## src/rtl/pc_unit_if.sv

```systemverilog
// Program-counter unit bus: next-PC requests from the core and PC/RAS status back.
interface pc_unit_if #(
  parameter int unsigned ADDR_W = 32
);
  logic              hold;
  logic              branch_taken;
  logic [ADDR_W-1:0] branch_target;
  logic              jump;
  logic              call;
  logic [ADDR_W-1:0] jump_target;
  logic              ret;
  logic [ADDR_W-1:0] pc;
  logic [ADDR_W-1:0] pc_plus;
  logic              ras_empty;
  logic              ras_full;
  logic              ras_err;
  logic              misalign_trap;

  modport master (
    output hold, branch_taken, branch_target, jump, call, jump_target, ret,
    input  pc, pc_plus, ras_empty, ras_full, ras_err, misalign_trap
  );

  modport slave (
    input  hold, branch_taken, branch_target, jump, call, jump_target, ret,
    output pc, pc_plus, ras_empty, ras_full, ras_err, misalign_trap
  );
endinterface

```

## src/rtl/pc_unit.sv

```systemverilog
// Program-counter unit: holds the PC and selects the next PC from sequential
// increment, branch, jump, call or return. Calls/returns use a circular
// return-address stack whose oldest entry is overwritten on overflow.
// Optional feature macro: PC_MISALIGN_TRAP_EN (trap on misaligned targets
// instead of silently clearing target bits [1:0]).
module pc_unit #(
  parameter int unsigned       ADDR_W       = 32,
  parameter logic [ADDR_W-1:0] RESET_VECTOR = '0,
  parameter int unsigned       INC          = 4,
  parameter int unsigned       RAS_DEPTH    = 4,
  parameter logic [ADDR_W-1:0] TRAP_VECTOR  = ADDR_W'('h80)
) (
  input  logic      clock,
  input  logic      reset_n,
  pc_unit_if.slave  bus
);

  localparam int unsigned PTR_W = $clog2(RAS_DEPTH);
  localparam int unsigned CNT_W = PTR_W + 1;
  localparam logic [PTR_W-1:0] PTR_ONE  = PTR_W'(1);
  localparam logic [CNT_W-1:0] CNT_ONE  = CNT_W'(1);
  localparam logic [CNT_W-1:0] CNT_FULL = CNT_W'(RAS_DEPTH);

  logic [ADDR_W-1:0] pc_q, pc_d;
  logic [ADDR_W-1:0] pc_inc;
  logic [PTR_W-1:0]  ptr_q, ptr_d;
  logic [CNT_W-1:0]  cnt_q, cnt_d;
  logic              err_q, err_d;
  logic              push;
  logic              tgt_sel;
  logic [ADDR_W-1:0] tgt;
  logic [ADDR_W-1:0] ras_q [RAS_DEPTH];

  assign pc_inc = pc_q + ADDR_W'(INC);

  // Next-PC selection in priority order hold > ret > call > jump > branch > sequential.
  always_comb begin
    pc_d    = pc_q;
    ptr_d   = ptr_q;
    cnt_d   = cnt_q;
    err_d   = 1'b0;
    push    = 1'b0;
    tgt_sel = 1'b0;
    tgt     = pc_inc;
    if (bus.hold) begin
      pc_d = pc_q;
    end else if (bus.ret) begin
      if (cnt_q != '0) begin
        tgt_sel = 1'b1;
        tgt     = ras_q[ptr_q - PTR_ONE];
        ptr_d   = ptr_q - PTR_ONE;
        cnt_d   = cnt_q - CNT_ONE;
      end else begin
        pc_d  = pc_inc;
        err_d = 1'b1;
      end
    end else if (bus.call) begin
      push    = 1'b1;
      tgt_sel = 1'b1;
      tgt     = bus.jump_target;
      ptr_d   = ptr_q + PTR_ONE;
      if (cnt_q == CNT_FULL) begin
        err_d = 1'b1;
      end else begin
        cnt_d = cnt_q + CNT_ONE;
      end
    end else if (bus.jump) begin
      tgt_sel = 1'b1;
      tgt     = bus.jump_target;
    end else if (bus.branch_taken) begin
      tgt_sel = 1'b1;
      tgt     = bus.branch_target;
    end else begin
      pc_d = pc_inc;
    end
    if (tgt_sel) begin
`ifdef PC_MISALIGN_TRAP_EN
      pc_d = (tgt[1:0] != 2'b00) ? TRAP_VECTOR : tgt;
`else
      pc_d = {tgt[ADDR_W-1:2], 2'b00};
`endif
    end
  end

`ifdef PC_MISALIGN_TRAP_EN
  logic trap_q, trap_d;

  // A trap is raised only for a target that was actually selected this cycle.
  always_comb begin
    trap_d = tgt_sel && (tgt[1:0] != 2'b00);
  end

  // Registered one-cycle misalignment pulse.
  always_ff @(posedge clock or negedge reset_n) begin
    if (!reset_n) trap_q <= 1'b0;
    else          trap_q <= trap_d;
  end

  assign bus.misalign_trap = trap_q;
`else
  logic unused_trap_inputs;
  assign unused_trap_inputs = ^{tgt[1:0], TRAP_VECTOR};
  assign bus.misalign_trap  = 1'b0;
`endif

  // Control state: PC, stack pointer, occupancy and error pulse.
  always_ff @(posedge clock or negedge reset_n) begin
    if (!reset_n) begin
      pc_q  <= RESET_VECTOR;
      ptr_q <= '0;
      cnt_q <= '0;
      err_q <= 1'b0;
    end else begin
      pc_q  <= pc_d;
      ptr_q <= ptr_d;
      cnt_q <= cnt_d;
      err_q <= err_d;
    end
  end

  // Return-address storage; validity is tracked solely by the occupancy count.
  always_ff @(posedge clock) begin
    if (push) ras_q[ptr_q] <= pc_inc;
  end

  assign bus.pc        = pc_q;
  assign bus.pc_plus   = pc_inc;
  assign bus.ras_empty = (cnt_q == '0);
  assign bus.ras_full  = (cnt_q == CNT_FULL);
  assign bus.ras_err   = err_q;

endmodule

```

## src/flat_wrapper.sv

```systemverilog
// flat-port wrapper written by rule: the top's interface ports become plain ports
module pc_unit_flat 
#(
  parameter int unsigned       ADDR_W       = 32,
  parameter logic [ADDR_W-1:0] RESET_VECTOR = '0,
  parameter int unsigned       INC          = 4,
  parameter int unsigned       RAS_DEPTH    = 4,
  parameter logic [ADDR_W-1:0] TRAP_VECTOR  = ADDR_W'('h80)
)
  (clock, reset_n, bus_hold, bus_branch_taken, bus_branch_target, bus_jump, bus_call, bus_jump_target, bus_ret, bus_pc, bus_pc_plus, bus_ras_empty, bus_ras_full, bus_ras_err, bus_misalign_trap);
  pc_unit_if #(.ADDR_W(ADDR_W)) bus_i ();
  input  logic clock;
  input  logic reset_n;
  input wire logic [$bits(bus_i.hold)-1:0] bus_hold;
  input wire logic [$bits(bus_i.branch_taken)-1:0] bus_branch_taken;
  input wire logic [$bits(bus_i.branch_target)-1:0] bus_branch_target;
  input wire logic [$bits(bus_i.jump)-1:0] bus_jump;
  input wire logic [$bits(bus_i.call)-1:0] bus_call;
  input wire logic [$bits(bus_i.jump_target)-1:0] bus_jump_target;
  input wire logic [$bits(bus_i.ret)-1:0] bus_ret;
  output wire logic [$bits(bus_i.pc)-1:0] bus_pc;
  output wire logic [$bits(bus_i.pc_plus)-1:0] bus_pc_plus;
  output wire logic [$bits(bus_i.ras_empty)-1:0] bus_ras_empty;
  output wire logic [$bits(bus_i.ras_full)-1:0] bus_ras_full;
  output wire logic [$bits(bus_i.ras_err)-1:0] bus_ras_err;
  output wire logic [$bits(bus_i.misalign_trap)-1:0] bus_misalign_trap;
  assign bus_i.hold = bus_hold;
  assign bus_i.branch_taken = bus_branch_taken;
  assign bus_i.branch_target = bus_branch_target;
  assign bus_i.jump = bus_jump;
  assign bus_i.call = bus_call;
  assign bus_i.jump_target = bus_jump_target;
  assign bus_i.ret = bus_ret;
  assign bus_pc = bus_i.pc;
  assign bus_pc_plus = bus_i.pc_plus;
  assign bus_ras_empty = bus_i.ras_empty;
  assign bus_ras_full = bus_i.ras_full;
  assign bus_ras_err = bus_i.ras_err;
  assign bus_misalign_trap = bus_i.misalign_trap;
  pc_unit #(.ADDR_W(ADDR_W), .RESET_VECTOR(RESET_VECTOR), .INC(INC), .RAS_DEPTH(RAS_DEPTH), .TRAP_VECTOR(TRAP_VECTOR)) u_core (.clock(clock), .reset_n(reset_n), .bus(bus_i));
endmodule
```

## config.mk

```make
export PLATFORM = asap7
export DESIGN_NAME = pc_unit_flat
export DESIGN_NICKNAME = d
export VERILOG_FILES = /design/src/rtl/pc_unit_if.sv /design/src/rtl/pc_unit.sv /design/src/flat_wrapper.sv
export SDC_FILE = /design/constraint.sdc
export NUM_CORES = 1
export LEC_CHECK = 0
export CORE_MARGIN = 1
export CORE_UTILIZATION = 60
export CORNER = WC
export DETAILED_ROUTE_END_ITERATION = 10
export DONT_BUFFER_PORTS = 1
export GPL_TIMING_DRIVEN = 0
export PLACE_DENSITY = 0.84
export RECOVER_POWER = 50
export SLEW_MARGIN = 20
export SYNTH_ARGS = -nofsm -noshare
export SYNTH_HDL_FRONTEND = slang
export SYNTH_SLANG_ARGS = --single-unit
export TNS_END_PERCENT = 5
```

## constraint.sdc

```tcl
# times in ps, capacitances in fF
create_clock -name clock -period 1300 [get_ports clock]
set_clock_uncertainty 15 [all_clocks]
set_input_delay 195 -clock clock [delete_from_list [all_inputs] [get_ports clock]]
set_output_delay 195 -clock clock [all_outputs]
set_load 10 [all_outputs]
```

==> results.tsv <==
metric	value	unit
drt_iter0_drc	296	
wl_per_cell	3.069	um
numPortBuffers	0	
worstPathMaxFanout	10	
tightest_slew	225.6	ps
synth_cell_types	36	
ff2ff_setup_slack	501	ps
max_freq	1003	MHz
cts_max_path_buffers	2	
gr-total-overflow	0	
cts_tree	built	
final_common_cell	NAND2x1	
start_kind	flop	
min_period	997.4	ps
row_count	54	
syn_area	129.2	um2
run_status	complete, no violations	
grt_max_degree	37	
r2r-start	u_core.bus.pc[2]	
crit_type	flop to output pin	
synth_ff_type	DFFHQNx1	
via_per_inst	8.673	
mostFrequentLayoutCells	143 x NAND2x1, 121 x OA21x2, 120 x DFFHQNx1, 104 x AO21x1, 93 x BUFx2	
whs	12.59	ps
h-tree-depth	4	
syn_to_final_growth	8.591	%
clock_sinks	156	
place_area	134.0	um2
relSlewSlack	29.49	%
clock_latency	132	ps
core_area	213.4	um2
synth.area.top_cells	DFFHQNx1 27%, DFFASRHQNx1 11%, NAND2x1 9.7%, OA21x2 9.6%, AO21x1 7.0%	
placed_cells	1165	
power_density	5389	nW/um2
dp_slack	505.7	ps
fin_setup_tns	0	ps
post-route-cell-area	140.2	um2
ctsHoldBuffers	0	
dr_wl_m3	1682	um
p_leak	1480	nW
max-vdd-ir-drop	1.958	mV
yosysTopAreaCellShare	27.09	%
drive_gt1_share	37.01	%
grt_pass1_vias	9021	
synth_seq_cells	156	
vias	10380	
min_period_over_period	76.72	%
yosys_warnings	1	
postCtsSetupBuffers	0	
die_h	16.67	um
worst_r2r_path_depth	9	
reg2reg_to	u_core.bus.pc[27]	
worstPathArrival	787	ps
m2Wirelength	1101	um
synth_area_per_cell	0.1269	um2
nNetsFinal	1147	
finalNonFillerCells	1197	
dr.pass1.iters	4	
rsz0062_at_grt	no	
cts.clk_slew.worst_paths	27	ps
layout_setup_ws	302.6	ps
start_util	60.53	%
io_pins	139	
dieArea	277.9	um2
synth_cells	1018	
hold_viol_final	0	
wl_m4	739	um
die_w	16.67	um
grt_first_pass_wirelength	5283	um
postRouteAntennaNets	0	
synth_top_cell_by_area	DFFHQNx1	
synthArstFlopShare	23.08	%
track_usage	15.69	%
seq_area_frac_synth	37.66	%
dp_hpwl	2578	um
antenna_cells	0	
globalplace.congestion	0.6175	
end_kind	output pin	
hp-class	input pin to asynchronous set/reset pin	
slew_viol_final	0	
fin_util	65.73	%
routed_wl	3673	um
max_cap_violations	0	
cts_buffers	17	
setup_viol	0	
cp.required	1090	ps
power.total	0.7558	mW
route.detailed.drc	0	
root_buffer	BUFx4	
cts_resized	0	
layer usage:
metal	vias up	share of wire (%)	track usage, %
M3	1126	46	30.27
M2	5560	30	35.18
M1	3548	-	-
M7	-	0	0
M5	10	3.8	3.906
M4	137	20	7.624
M6	0	0.27	0
worst max-delay path: stages, from the launching register on:
cell	delay [ps]
DFFASRHQNx1	168
OR5x1	90
BUFx2	50
OR3x1	50
BUFx2	54
BUFx2	72
NOR3x1	59
XNOR2x2	104
report_power, final:
group	internal, mW	leakage (nW)	switching [mW]
logic	0.159	866	0.220
clock network	0.0762	132	0.0469
registers	0.207	481	0.0454
total	0.442	1480	0.312
how the worst max path moves through the flow:
stage	start	end	slack, ps	depth (start not counted)
floorplan	u_core.bus.pc[2]	bus_pc_plus[27]	553	7
global placement	u_core.bus.pc[2]	bus_pc_plus[27]	510	7
detailed placement	u_core.bus.pc[2]	bus_pc_plus[27]	506	7
CTS	u_core.bus.pc[2]	bus_pc_plus[27]	369	7
global route	u_core.bus.pc[2]	bus_pc_plus[27]	292	7
finish	u_core.bus.pc[2]	bus_pc_plus[24]	303	7
state kept, by name, indices dropped and copies added, names as in the netlist:
register and count:
u_core.ptr_q 2, u_core.cnt_q 3, u_core.bus.ras_err 1, u_core.ras_q 120, u_core.bus.pc 30
synth_stat cells, drive strengths merged, types with 12 or more instances:
master,n
NAND2,143
OA21,121
DFFHQN,120
AO21,104
BUF,95
INV,78
OA211,47
OR2,39
DFFASRHQN,36
NOR2,32
OAI21,32
AND2,25
OR3,25
AO221,22
XNOR2,21
AND3,16
OA22,12
OR4,12
logic make-up (layout without fill, tap and decap cells):
family | Yosys count | in the layout | synth area share, %
flops | 156 | 156 | 37.66
buf+inv | 173 | 205 | 8.185
other cells | 2 | 41 | 0.06774
simple gates | 300 | 300 | 20.79
xor+xnor | 25 | 25 | 3.116
compound gates | 362 | 362 | 30.18
area by class of cell:
| type | instances | area [um2] |
|---|---|---|
| buffer | 95 | 6.984 |
| clock buffer | 25 | 5.759 |
| clock inverter | 7 | 0.6561 |
| fill | 1120 | 73.12 |
| inverter | 78 | 3.412 |
| multi-input combinational | 687 | 69.85 |
| sequential | 156 | 48.64 |
| tap | 108 | 3.149 |
| tie | 41 | 1.793 |
Note: power is estimated with default switching activity, not from simulation.
